[config.mk]
export PLATFORM = ihp-sg13g2
export DESIGN_NAME = nmi_req
export DESIGN_NICKNAME = d
export VERILOG_FILES = /design/src/rtl/nmi_req_pkg.sv /design/src/rtl/nmi_req_debounce.sv /design/src/rtl/nmi_req.sv
export SDC_FILE = /design/constraint.sdc
export NUM_CORES = 1
export LEC_CHECK = 0
export ABC_AREA = 0
export BUFFER_PORTS_ARGS = -buffer_cell sg13g2_buf_2
export CORE_AREA = 18 18 81 84
export DETAILED_ROUTE_END_ITERATION = 8
export DIE_AREA = 0 0 99 102
export GPL_TIMING_DRIVEN = 0
export PLACE_DENSITY_LB_ADDON = 0.15
export SLEW_MARGIN = 25
export SYNTH_ARGS = -nofsm -noshare
export SYNTH_HDL_FRONTEND = slang
export SYNTH_SLANG_ARGS = --single-unit
[constraint.sdc]
create_clock -name fclk -period 1 [get_ports fclk]
set_clock_uncertainty 0.15 [all_clocks]
set_input_delay 0.05 -clock fclk [delete_from_list [all_inputs] [get_ports fclk]]
set_output_delay 0.05 -clock fclk [all_outputs]
set_load 0.02 [all_outputs]
[src/rtl/nmi_req_pkg.sv]
// Shared definitions for the NMI request block: state encodings, status
// byte bit positions and the completed-NMI count width.
package nmi_req_pkg;

    localparam logic [1:0] ST_IDLE   = 2'd0;
    localparam logic [1:0] ST_WAIT   = 2'd1;
    localparam logic [1:0] ST_ACTIVE = 2'd2;

    localparam int CNT_W          = 4;
    localparam int STAT_STATE_LSB = 6;
    localparam int STAT_TIMEOUT   = 5;
    localparam int STAT_OVERRUN   = 4;

    function automatic logic [CNT_W-1:0] sat_inc(input logic [CNT_W-1:0] v);
        return (v == '1) ? v : v + 1'b1;
    endfunction

endpackage

[src/rtl/nmi_req_debounce.sv]
// Front-panel NMI button conditioning: 2-flop synchroniser, stability
// down-counter, and a one-cycle press pulse on the debounced falling edge.
module nmi_debounce #(
    parameter int DEB_BITS = 16
) (
    input  logic fclk,
    input  logic rst_n,
    input  logic btn_n,
    output logic press_o
);

    logic [1:0]          sync_q;
    logic                level_q, level_d;
    logic [DEB_BITS-1:0] cnt_q, cnt_d;
    logic                differ;

    assign differ = sync_q[1] ^ level_q;

    // Counter reloads whenever the input agrees with the debounced level, so
    // the level only flips after 2^DEB_BITS consecutive disagreeing cycles.
    always_comb begin
        cnt_d   = '1;
        level_d = level_q;
        if (differ) begin
            if (cnt_q == '0) level_d = sync_q[1];
            else             cnt_d   = cnt_q - 1'b1;
        end
    end

    assign press_o = differ & (cnt_q == '0) & ~sync_q[1];

    always_ff @(posedge fclk or negedge rst_n) begin
        if (!rst_n) begin
            sync_q  <= 2'b11;
            level_q <= 1'b1;
            cnt_q   <= '1;
        end else begin
            sync_q  <= {sync_q[0], btn_n};
            level_q <= level_d;
            cnt_q   <= cnt_d;
        end
    end

endmodule

[src/rtl/nmi_req.sv]
// NMI request FSM: turns slavespi requests (and, with NMI_BUTTON_EN defined,
// a debounced front-panel button) into toggles on set_nmi and reports status.
//
//  state  | meaning
//  IDLE   | no NMI outstanding, ready for a request
//  WAIT   | set_nmi toggled, waiting for the generator to raise in_nmi
//  ACTIVE | generator is inside its NMI window
module nmi_req
    import nmi_req_pkg::*;
#(
    parameter int TIMEOUT_FRAMES = 3,
    parameter int DEB_BITS       = 16
) (
    input  logic       fclk,
    input  logic       rst_n,
    input  logic       req_strobe,
    input  logic       stat_clr,
    input  logic       int_start,
    input  logic       in_nmi,
    input  logic       btn_n,
    output logic       set_nmi,
    output logic       nmi_busy,
    output logic [7:0] nmi_status
);

    localparam int               TO_W     = $clog2(TIMEOUT_FRAMES + 1);
    localparam logic [TO_W-1:0]  TO_LIMIT = TO_W'(TIMEOUT_FRAMES);

    logic [1:0]       state_q, state_d;
    logic             set_q, set_d;
    logic [TO_W-1:0]  to_cnt_q, to_cnt_d, to_inc;
    logic             timeout_q, timeout_d;
    logic             overrun_q, overrun_d;
    logic [CNT_W-1:0] count_q, count_d;
    logic             btn_req, req;

`ifdef NMI_BUTTON_EN
    nmi_debounce #(.DEB_BITS(DEB_BITS)) u_debounce (
        .fclk    (fclk),
        .rst_n   (rst_n),
        .btn_n   (btn_n),
        .press_o (btn_req)
    );
`else
    localparam int DEB_BITS_UNUSED = DEB_BITS;
    logic btn_n_unused;
    assign btn_n_unused = btn_n;
    assign btn_req      = 1'b0;
`endif

    assign req    = req_strobe | btn_req;
    assign to_inc = to_cnt_q + 1'b1;

    // Clear is applied first so any same-cycle event overrides it.
    always_comb begin
        state_d   = state_q;
        set_d     = set_q;
        to_cnt_d  = to_cnt_q;
        timeout_d = timeout_q;
        overrun_d = overrun_q;
        count_d   = count_q;
        if (stat_clr) begin
            timeout_d = 1'b0;
            overrun_d = 1'b0;
            count_d   = '0;
        end
        case (state_q)
            ST_IDLE: begin
                if (req) begin
                    if (!in_nmi) begin
                        set_d    = ~set_q;
                        to_cnt_d = '0;
                        state_d  = ST_WAIT;
                    end else begin
                        overrun_d = 1'b1;
                    end
                end
            end
            ST_WAIT: begin
                if (req) overrun_d = 1'b1;
                if (in_nmi) begin
                    state_d = ST_ACTIVE;
                end else if (int_start) begin
                    to_cnt_d = to_inc;
                    if (to_inc == TO_LIMIT) begin
                        timeout_d = 1'b1;
                        state_d   = ST_IDLE;
                    end
                end
            end
            ST_ACTIVE: begin
                if (req) overrun_d = 1'b1;
                if (!in_nmi) begin
                    state_d = ST_IDLE;
                    count_d = sat_inc(count_d);
                end
            end
            default: state_d = ST_IDLE;
        endcase
    end

    always_ff @(posedge fclk or negedge rst_n) begin
        if (!rst_n) begin
            state_q   <= ST_IDLE;
            set_q     <= 1'b0;
            to_cnt_q  <= '0;
            timeout_q <= 1'b0;
            overrun_q <= 1'b0;
            count_q   <= '0;
        end else begin
            state_q   <= state_d;
            set_q     <= set_d;
            to_cnt_q  <= to_cnt_d;
            timeout_q <= timeout_d;
            overrun_q <= overrun_d;
            count_q   <= count_d;
        end
    end

    always_comb begin
        nmi_status                            = '0;
        nmi_status[STAT_STATE_LSB +: 2]       = state_q;
        nmi_status[STAT_TIMEOUT]              = timeout_q;
        nmi_status[STAT_OVERRUN]              = overrun_q;
        nmi_status[CNT_W-1:0]                 = count_q;
    end

    assign set_nmi  = set_q;
    assign nmi_busy = (state_q != ST_IDLE);

endmodule

==> impl_metrics.json, run 1 <==
{
  "wl_per_cell_um": 22.9,
  "drt-pass1-iter-count": 4,
  "outcome": "completed",
  "pin_count": 17,
  "htree_levels": 1,
  "num_antenna_cells": 0,
  "arrival_ns": 0.82,
  "ys_ff_latch": 11,
  "finalCritPeriodShare_pct": 93.7,
  "seq_area_um2": 543,
  "finalHoldViolations": 0,
  "seq_power_share_pct": 67.1,
  "final_layout_size_suffix_gt1_share_pct": 26.4,
  "grt_pass1_vias": 548,
  "gr-total-overflow": 0,
  "drv_cap": 0,
  "slew_viol_final": 0,
  "powerDensity_mw_per_mm2": 816,
  "synth_compound_area_share_pct": 10.7,
  "fin_tns_setup_ns": 0,
  "rsz0062_at_grt": "false",
  "utilization_pct": 33.0,
  "yosysTopAreaCell": "dfrbpq_1",
  "antenna_found_initial": 0,
  "critical_path.max_stage_delay_ns": 0.38,
  "cts_tree": "done",
  "crit_chain": "buf_2, dlygate4sd3_1, inv_1, nand3_1, a221oi_1",
  "first_iter_violations": 18,
  "critPathMaxFanout": 5,
  "place_congestion": 0.489,
  "n_tap_cell": 0,
  "hp-class": "in -> reg",
  "clockBufferDepth": 2,
  "rows": 17,
  "p_comb_share_pct": 18.0,
  "power.internal_mw": 0.851,
  "die_area_mm2": 0.0101,
  "dp.cells": 79,
  "io_buffers": 15,
  "nets": 99,
  "cts_made_buffers": 3,
  "ir_drop_mv": 6.82,
  "ant_nets": 0,
  "area_growth_syn_to_layout_pct": 30.1,
  "wl_metal2_um": 1050,
  "dpl.hpwl_um": 1590,
  "syn_area_mm2": 0.00102,
  "switching_share_pct": 21.3,
  "layout_min_cycle_time_ns": 0.937,
  "coreArea_mm2": 0.00401,
  "grt_usage_pct": 3.07,
  "cp.required_ns": 0.88,
  "setup_violations": 0,
  "num-fill-cells": 276,
  "yosys.area_share.xor_xnor_pct": 1.43,
  "cp_top_family": "buffers and inverters",
  "finalPower_mw": 1.08,
  "muxShareOfSynthArea_pct": 1.78,
  "critPathBufInv": 3,
  "synth_top_area_share_pct": 52.9,
  "start_util_pct": 25.4,
  "synth_area_leaders": "dfrbpq_1 (53%), nand3_1 (5.3%), nor2b_1 (4.5%), o21ai_1 (4.5%), a21oi_1 (3.6%)",
  "wl_metal3_um": 1020,
  "die_w_um": 99,
  "grt_max_degree": 9,
  "crit_type": "in -> reg",
  "yosys.area_share.simple_pct": 29.1,
  "wl_metal4_um": 21,
  "final_cell_count_no_fill": 91,
  "cp-start-kind": "primary input",
  "die_h_um": 102,
  "synth_area_per_cell_um2": 16.4,
  "grt_pass1_wl_um": 3320,
  "p_switching_mw": 0.230,
  "multi_input_area_um2": 437,
  "vias_per_cell": 5.52,
  "cp_slowest_cell": "dlygate4sd3_1",
  "syn_nets": 69,
  "power.leakage_nw": 172,
  "routed_wl_um": 2090,
  "cts_root_buf": "buf_2",
  "ys_seq_area_share_pct": 52.9,
  "yosysUniqueCellTypes": 22,
  "syn-instance-count": 62,
  "vias": 502,
  "worst_pin_slew_ns": 0.230,
  "clock_sinks": 11,
  "synth_comb_area_leader": "simple AND/OR/NAND/NOR gates",
  "fmax_mhz": 1070,
  "relSlewSlack_pct": 90.8,
  "clkTransAtPathRegs_ns": 0.06,
  "clkPwrFrac_pct": 14.9,
  "cp-end-kind": "flip-flop",
  "drc": 0,
  "drv_fanout": 0,
  "yosys_warnings": 1,
  "clock_latency_ns": 0.17
}
[worst paths after layout]
| check | startpoint | endpoint | slack [ns] | cells past startpoint |
|---|---|---|---|---|
| worst max-delay path | in_nmi | count_q[2]$_DFF_PN0_ | 0.06 | 5 |
| max in group asynchronous | rst_n | count_q[0]$_DFF_PN0_ | 0.11 | 3 |
| min in group asynchronous | rst_n | state_q[1]$_DFFE_PN0P_ | 0.30 | 2 |
| worst min register to register | set_nmi$_DFFE_PN0P_ | set_nmi$_DFFE_PN0P_ | 0.14 | 1 |
| worst max register to register | state_q[0]$_DFFE_PN0P_ | count_q[1]$_DFF_PN0_ | 0.07 | 5 |
| worst min-delay path | in_nmi | count_q[0]$_DFF_PN0_ | 0.008 | 3 |
[cell type report]
type / instances / area share, %
buffer: 2 / 1.10
clock buffer: 3 / 2.05
sequential: 11 / 41.0
multi-input combinational: 44 / 33.0
timing repair buffer: 25 / 20.4
inverter: 5 / 2.05
clock inverter: 1 / 0.411
[cell families (layout without fill, tap and decap cells)]
family	count (synthesis)	count (layout)
AND/OR/NAND/NOR	31	31
multiplexers	1	1
XOR/XNOR	1	1
AO/OA/AOI/OAI	11	11
flip-flops	11	11
buffers and inverters	7	36
[through the flow]
step	instance area [um2]	setup slack [ns]	hold WS [ns]
finish	1320	0.0635	0.00806
global route	1320	0.00865	0.0196
CTS	1300	0.00574	0.00360
detailed placement	1170	-0.0104	0.0715
global placement	1150	0.0381	0.0733
floorplan	1020	0.0582	-0.0473
[cell usage in the layout, fill, tap and decap left out, types with 3 or more instances in the layout]
master | netlist | layout
a21oi_1 | 4 | 4
inv_1 | 5 | 6
dfrbpq_1 | 11 | 9
dlygate4sd3_1 | 0 | 6
buf_1 | 2 | 5
nand3_1 | 6 | 6
nor2_1 | 4 | 4
o21ai_1 | 5 | 5
nor2b_1 | 5 | 5
nand2b_1 | 3 | 3
buf_2 | 0 | 18
[Yosys cell counts, drive strengths merged]
cell type and number:
and2 2, buf 2, or4 1, o21ai 5
and3 1, xnor2 1, nand3 6, a21oi 4
nand2b 3, nor2b 6, nor2 4, and4 1
or2 2, dfrbpq 11, nor3 1, a221oi 1
nand4 2, mux2 1, inv 5, a21o 1
nand2 2
[per-layer routing]
layer,global-route usage (%),vias up,share of wire (%)
Metal1,-,277,-
Metal2,6.58,221,50
Metal3,5.72,4,49
Metal4,0,0,1.0
Metal5,0,-,0
[power by group through the flow]
stage | logic, mW | clock network, mW | registers, mW
finish | 0.195 | 0.161 | 0.725
global route | 0.218 | 0.183 | 0.734
CTS | 0.196 | 0.167 | 0.724
detailed placement | 0.184 | 0 | 0.733
global placement | 0.172 | 0 | 0.739
floorplan | 0.0905 | 0 | 0.748
[sequential cells by signal, summed over array words and instances, names as in the netlist]
name / count
count_q: 4
overrun_q: 1
set_nmi: 1
state_q: 2
timeout_q: 1
to_cnt_q: 2
[worst reg2reg max path, stage delays in order (launching register included)]
cell and delay [ns]:
dfrbpq_2 0.21, buf_4 0.10, nor2b_2 0.08, buf_1 0.10, and4_1 0.15, nor3_1 0.04
[repair_timing]
action	CTS	global route
hold buffers	6	0
endpoints found under the setup margin	4	6
endpoints found under the hold margin	12	0
resized for setup	1	3
setup buffers	0	2
Note: power is estimated with default switching activity, not from simulation.
==> inputs of run 2 (changes only) <==
--- a/config.mk
+++ b/config.mk
@@ -10,2 +10,3 @@
 export CORE_AREA = 18 18 81 84
+export CTS_BUF_LIST = sg13g2_buf_8
 export DETAILED_ROUTE_END_ITERATION = 8
--- a/constraint.sdc
+++ b/constraint.sdc
@@ -4,2 +4,2 @@
 set_output_delay 0.05 -clock fclk [all_outputs]
-set_load 0.02 [all_outputs]
+set_load 0.05 [all_outputs]
==> impl_metrics.json, run 2 (synthesized netlist as in run 1, its figures left out) <==
{
  "drt-pass1-iter-count": 4,
  "wl_per_cell_um": 22.0,
  "outcome": "completed",
  "crit_chain": "dlygate4sd3_1, buf_2, buf_1",
  "gr-total-overflow": 0,
  "num_antenna_cells": 0,
  "r2r-start": "state_q[0]$_DFFE_PN0P_",
  "r2r_slack_ns": 0.09,
  "n_tap_cell": 0,
  "slew_viol_final": 0,
  "grt_usage_pct": 2.97,
  "vias": 497,
  "start_util_pct": 25.4,
  "cp_top_family": "buffers and inverters",
  "critical_path.max_stage_delay_ns": 0.34,
  "worst_pin_slew_ns": 0.225,
  "num-fill-cells": 271,
  "grt_pass1_wl_um": 3180,
  "clock_sinks": 11,
  "routed_wl_um": 1930,
  "cp-start-kind": "primary input",
  "layout_commonest_cell": "buf_2",
  "drc": 0,
  "setup_violations": 0,
  "die_w_um": 99,
  "clkTransAtPathRegs_ns": 0.03,
  "nets": 96,
  "hp-class": "in -> reg",
  "finalCritPeriodShare_pct": 92.8,
  "powerDensity_mw_per_mm2": 982,
  "critPathMaxFanout": 8,
  "first_iter_violations": 45,
  "drv_cap": 0,
  "dpl.hpwl_um": 1500,
  "dp.cells": 79,
  "area_growth_syn_to_layout_pct": 30.5,
  "cp.required_ns": 0.79,
  "vias_per_cell": 5.65,
  "wl_metal2_um": 934,
  "finalHoldViolations": 0,
  "worstReg2RegEnd": "count_q[2]$_DFF_PN0_",
  "rows": 17,
  "cp_slowest_cell": "dlygate4sd3_1",
  "dpl-instance-area_mm2": 0.00117,
  "antenna_found_initial": 0,
  "relSlewSlack_pct": 91.0,
  "clock_latency_ns": 0.12,
  "arrival_ns": 0.72,
  "rsz0062_at_grt": "false",
  "crit_end": "count_q[1]$_DFF_PN0_",
  "cts_root_buf": "buf_8",
  "cp-end-kind": "async pin",
  "wl_metal3_um": 1000,
  "ant_nets": 0,
  "fmax_mhz": 1080,
  "drv_fanout": 0,
  "reg_top3": "count_q x4, state_q x2, to_cnt_q x2",
  "pin_count": 17,
  "setup.worst_path.start": "rst_n",
  "fin_tns_setup_ns": 0,
  "coreArea_mm2": 0.00401,
  "final_cell_count_no_fill": 88,
  "die_area_mm2": 0.0101,
  "r2r_cells": 4,
  "mostFrequentLayoutCells": "buf_2 (15), dfrbpq_1 (9), inv_1 (6), nand3_1 (6)",
  "final_layout_size_suffix_gt1_share_pct": 27.3,
  "ir_drop_mv": 4.46,
  "largest_reg_flops": 4,
  "critPathBufInv": 3,
  "power.leakage_nw": 173,
  "io_buffers": 15,
  "htree_levels": 1,
  "crit_type": "in -> async",
  "largest-register": "count_q",
  "clockBufferDepth": 2,
  "place_congestion": 0.490,
  "stdcell_area_mm2": 0.00133,
  "grt_max_degree": 9,
  "wl_metal4_um": 0,
  "die_h_um": 102,
  "grt_pass1_vias": 531,
  "crit_cells": 3,
  "finalPower_mw": 1.30,
  "layout_min_cycle_time_ns": 0.928,
  "cts_tree": "done",
  "cts_made_buffers": 3
}
## run 2: worst reg2reg max path, delay by kind of cell (launching register included)
kind / cells / stage delay [ns]
compound gates: 1 / 0.15
simple gates: 2 / 0.18
flops: 1 / 0.19
buf+inv: 1 / 0.10
## run 2: timing repair
action | in CTS | in global routing
gates resized for setup | 0 | 2
hold buffers | 4 | 0
hold endpoints to repair | 10 | 0
setup endpoints to repair | 0 | 6
setup buffers | 0 | 1
## run 2: layer usage
metal   vias to the layer above  track usage (%)  share of wire (%)
Metal1                      279                -                  -
Metal2                      218             6.44                 48
Metal3                        0             5.50                 52
Metal4                        0                0                  0
Metal5                        -                0                  0
## run 2: worst min path at each step
| stage | from | end | cells past startpoint |
|---|---|---|---|
| global placement | stat_clr | count_q[3]$_DFF_PN0_ | 2 |
| finish | in_nmi | state_q[1]$_DFFE_PN0P_ | 3 |
| CTS | in_nmi | state_q[1]$_DFFE_PN0P_ | 3 |
| global route | in_nmi | state_q[1]$_DFFE_PN0P_ | 3 |
| detailed placement | stat_clr | count_q[3]$_DFF_PN0_ | 2 |
| floorplan | stat_clr | count_q[3]$_DFF_PN0_ | 1 |
## run 2: cell type report
type | instances | area [um2] | share of cell area, %
Buffer | 2 | 14.5 | 1.09
Clock inverter | 1 | 5.44 | 0.410
Clock buffer | 3 | 70.8 | 5.33
Inverter | 5 | 27.2 | 2.05
Multi-Input combinational cell | 44 | 437 | 32.9
Timing Repair Buffer | 22 | 230 | 17.3
Sequential cell | 11 | 543 | 40.8
## run 2: power breakdown
part,switching [mW],total [mW],internal (mW)
clock network,0.109,0.333,0.224
registers,0.0371,0.731,0.694
logic,0.143,0.240,0.0967
## run 2: per-stage QoR
step,worst slack (ns),hold slack [ns],utilization (%)
2_1_floorplan,0.0126,-0.0473,-
3_3_place_gp,0.0895,0.0738,28.9
3_5_place_dp,0.0208,0.0721,29.2
4_1_cts,0.00876,0.00610,32.8
5_1_grt,0.0151,0.0399,33.1
6_report,0.0715,0.00569,33.1
==> inputs of run 3 (changes only) <==
- REMOVE_ABC_BUFFERS: default -> 1
==> impl_metrics.json, run 3 (synthesized netlist as in run 1, its figures left out) <==
{
  "mostFrequentLayoutCells": "buf_2 (16), dfrbpq_1 (11), inv_1 (6), nand3_1 (6)",
  "grt_pass1_wl_um": 3170,
  "pin_count": 17,
  "relSlewSlack_pct": 90.3,
  "cts_made_buffers": 3,
  "drv_fanout": 0,
  "clkTransAtPathRegs_ns": 0.03,
  "cp-end-kind": "flip-flop",
  "reg_top3": "count_q x4, state_q x2, to_cnt_q x2",
  "antenna_found_initial": 0,
  "grt_max_degree": 9,
  "r2r-start": "state_q[1]$_DFFE_PN0P_",
  "gr-total-overflow": 0,
  "largest-register": "count_q",
  "arrival_ns": 0.81,
  "start_util_pct": 25.4,
  "outcome": "completed",
  "nets": 94,
  "worst_hold_slack_ns": 0.0118,
  "clockBufferDepth": 2,
  "ir_drop_mv": 9.27,
  "power.leakage_nw": 174,
  "cp.required_ns": 0.86,
  "final_layout_size_suffix_gt1_share_pct": 25.6,
  "powerDensity_mw_per_mm2": 995,
  "drt-pass1-iter-count": 4,
  "cts_tree": "done",
  "first_iter_violations": 15,
  "utilization_pct": 32.5,
  "die_h_um": 102,
  "drv_cap": 0,
  "finalHoldViolations": 0,
  "rows": 17,
  "wl_per_cell_um": 22.9,
  "die_area_mm2": 0.0101,
  "ant_nets": 0,
  "drc": 0,
  "cts_root_buf": "buf_8",
  "htree_levels": 1,
  "clock_sinks": 11,
  "clock_latency_ns": 0.12,
  "grt_usage_pct": 2.95,
  "layout_commonest_cell": "buf_2",
  "rsz0062_at_grt": "false",
  "hp-class": "in -> reg",
  "num_antenna_cells": 0,
  "hold_start": "in_nmi",
  "finalCritPeriodShare_pct": 95.0,
  "worst_pin_slew_ns": 0.243,
  "n_tap_cell": 0,
  "fmax_mhz": 1050,
  "area_growth_syn_to_layout_pct": 28.2,
  "vias": 489,
  "routed_wl_um": 1970,
  "dpl.hpwl_um": 1540,
  "setup.worst_path.start": "state_q[1]$_DFFE_PN0P_",
  "layout_min_cycle_time_ns": 0.950,
  "cp-start-kind": "flip-flop",
  "vias_per_cell": 5.69,
  "coreArea_mm2": 0.00401,
  "die_w_um": 99,
  "io_buffers": 15,
  "setup_violations": 0,
  "grt_pass1_vias": 519,
  "critPathMaxFanout": 7,
  "slew_viol_final": 0,
  "largest_reg_flops": 4,
  "place_congestion": 0.459,
  "crit_type": "reg -> reg"
}
==> run 3: cell types whose count changed in the layout (fill, tap and decap cells not counted) <==
cell / previous run / this run
buf_4: 1 / 0
buf_2: 15 / 16
dfrbpq_1: 9 / 11
buf_1: 4 / 2
dfrbpq_2: 2 / 0
==> run 3: report_power, final <==
part	total [mW]	switching, mW	internal, mW
clock network	0.333	0.109	0.224
registers	0.730	0.0382	0.692
logic	0.235	0.142	0.0925
==> run 3: cell type report <==
cell class,count,area [um2]
inverters,5,27.2
multi-input cells,44,437
fillers,274,2710
clock inverters,1,5.44
repair buffers,22,225
flip-flops and latches,11,539
clock buffers,3,70.8
==> run 3: per-layer routing <==
metal	routed length, um	share of wire, %	vias to the layer above	track usage (%)
Metal4	3	0.15	0	0
Metal2	965	49	215	6.72
Metal5	0	0	-	0
Metal3	1000	51	2	5.20
Metal1	-	-	272	-
==> run 3: repair_timing <==
action | in CTS | in global routing
endpoints found under the hold margin | 9 | 0
setup endpoints to repair | 0 | 7
hold buffers | 4 | 0
setup buffers | 0 | 1
resized for setup | 0 | 1
==> run 3: path summary, 6_finish.rpt <==
kind | endpoint | slack, ns | cells past startpoint
min | state_q[1]$_DFFE_PN0P_ | 0.01 | 3
min reg2reg | set_nmi$_DFFE_PN0P_ | 0.12 | 1
min in group asynchronous | state_q[1]$_DFFE_PN0P_ | 0.33 | 2
max | count_q[1]$_DFF_PN0_ | 0.05 | 4
max reg2reg | count_q[1]$_DFF_PN0_ | 0.05 | 4
max in group asynchronous | overrun_q$_DFF_PN0_ | 0.06 | 3
==> run 3: worst max-delay path, stage by stage (launching register included) <==
cell and delay [ns]:
dfrbpq_1 0.24, nor2b_2 0.17, buf_1 0.10, and4_1 0.15
nor3_1 0.04
==> run 3: metrics by stage <==
step                power [mW]  cells  instance area (um2)  setup WS (ns)  setup TNS (ns)
CTS                       1.32     85                 1300        0.00318               0
global placement         0.959     75                 1140         0.0432               0
detailed placement       0.963     77                 1150         0.0119               0
finish                    1.30     86                 1300         0.0498               0
floorplan                0.885     60                 1000        -0.0601          -0.122
global route              1.37     86                 1300        0.00194               0
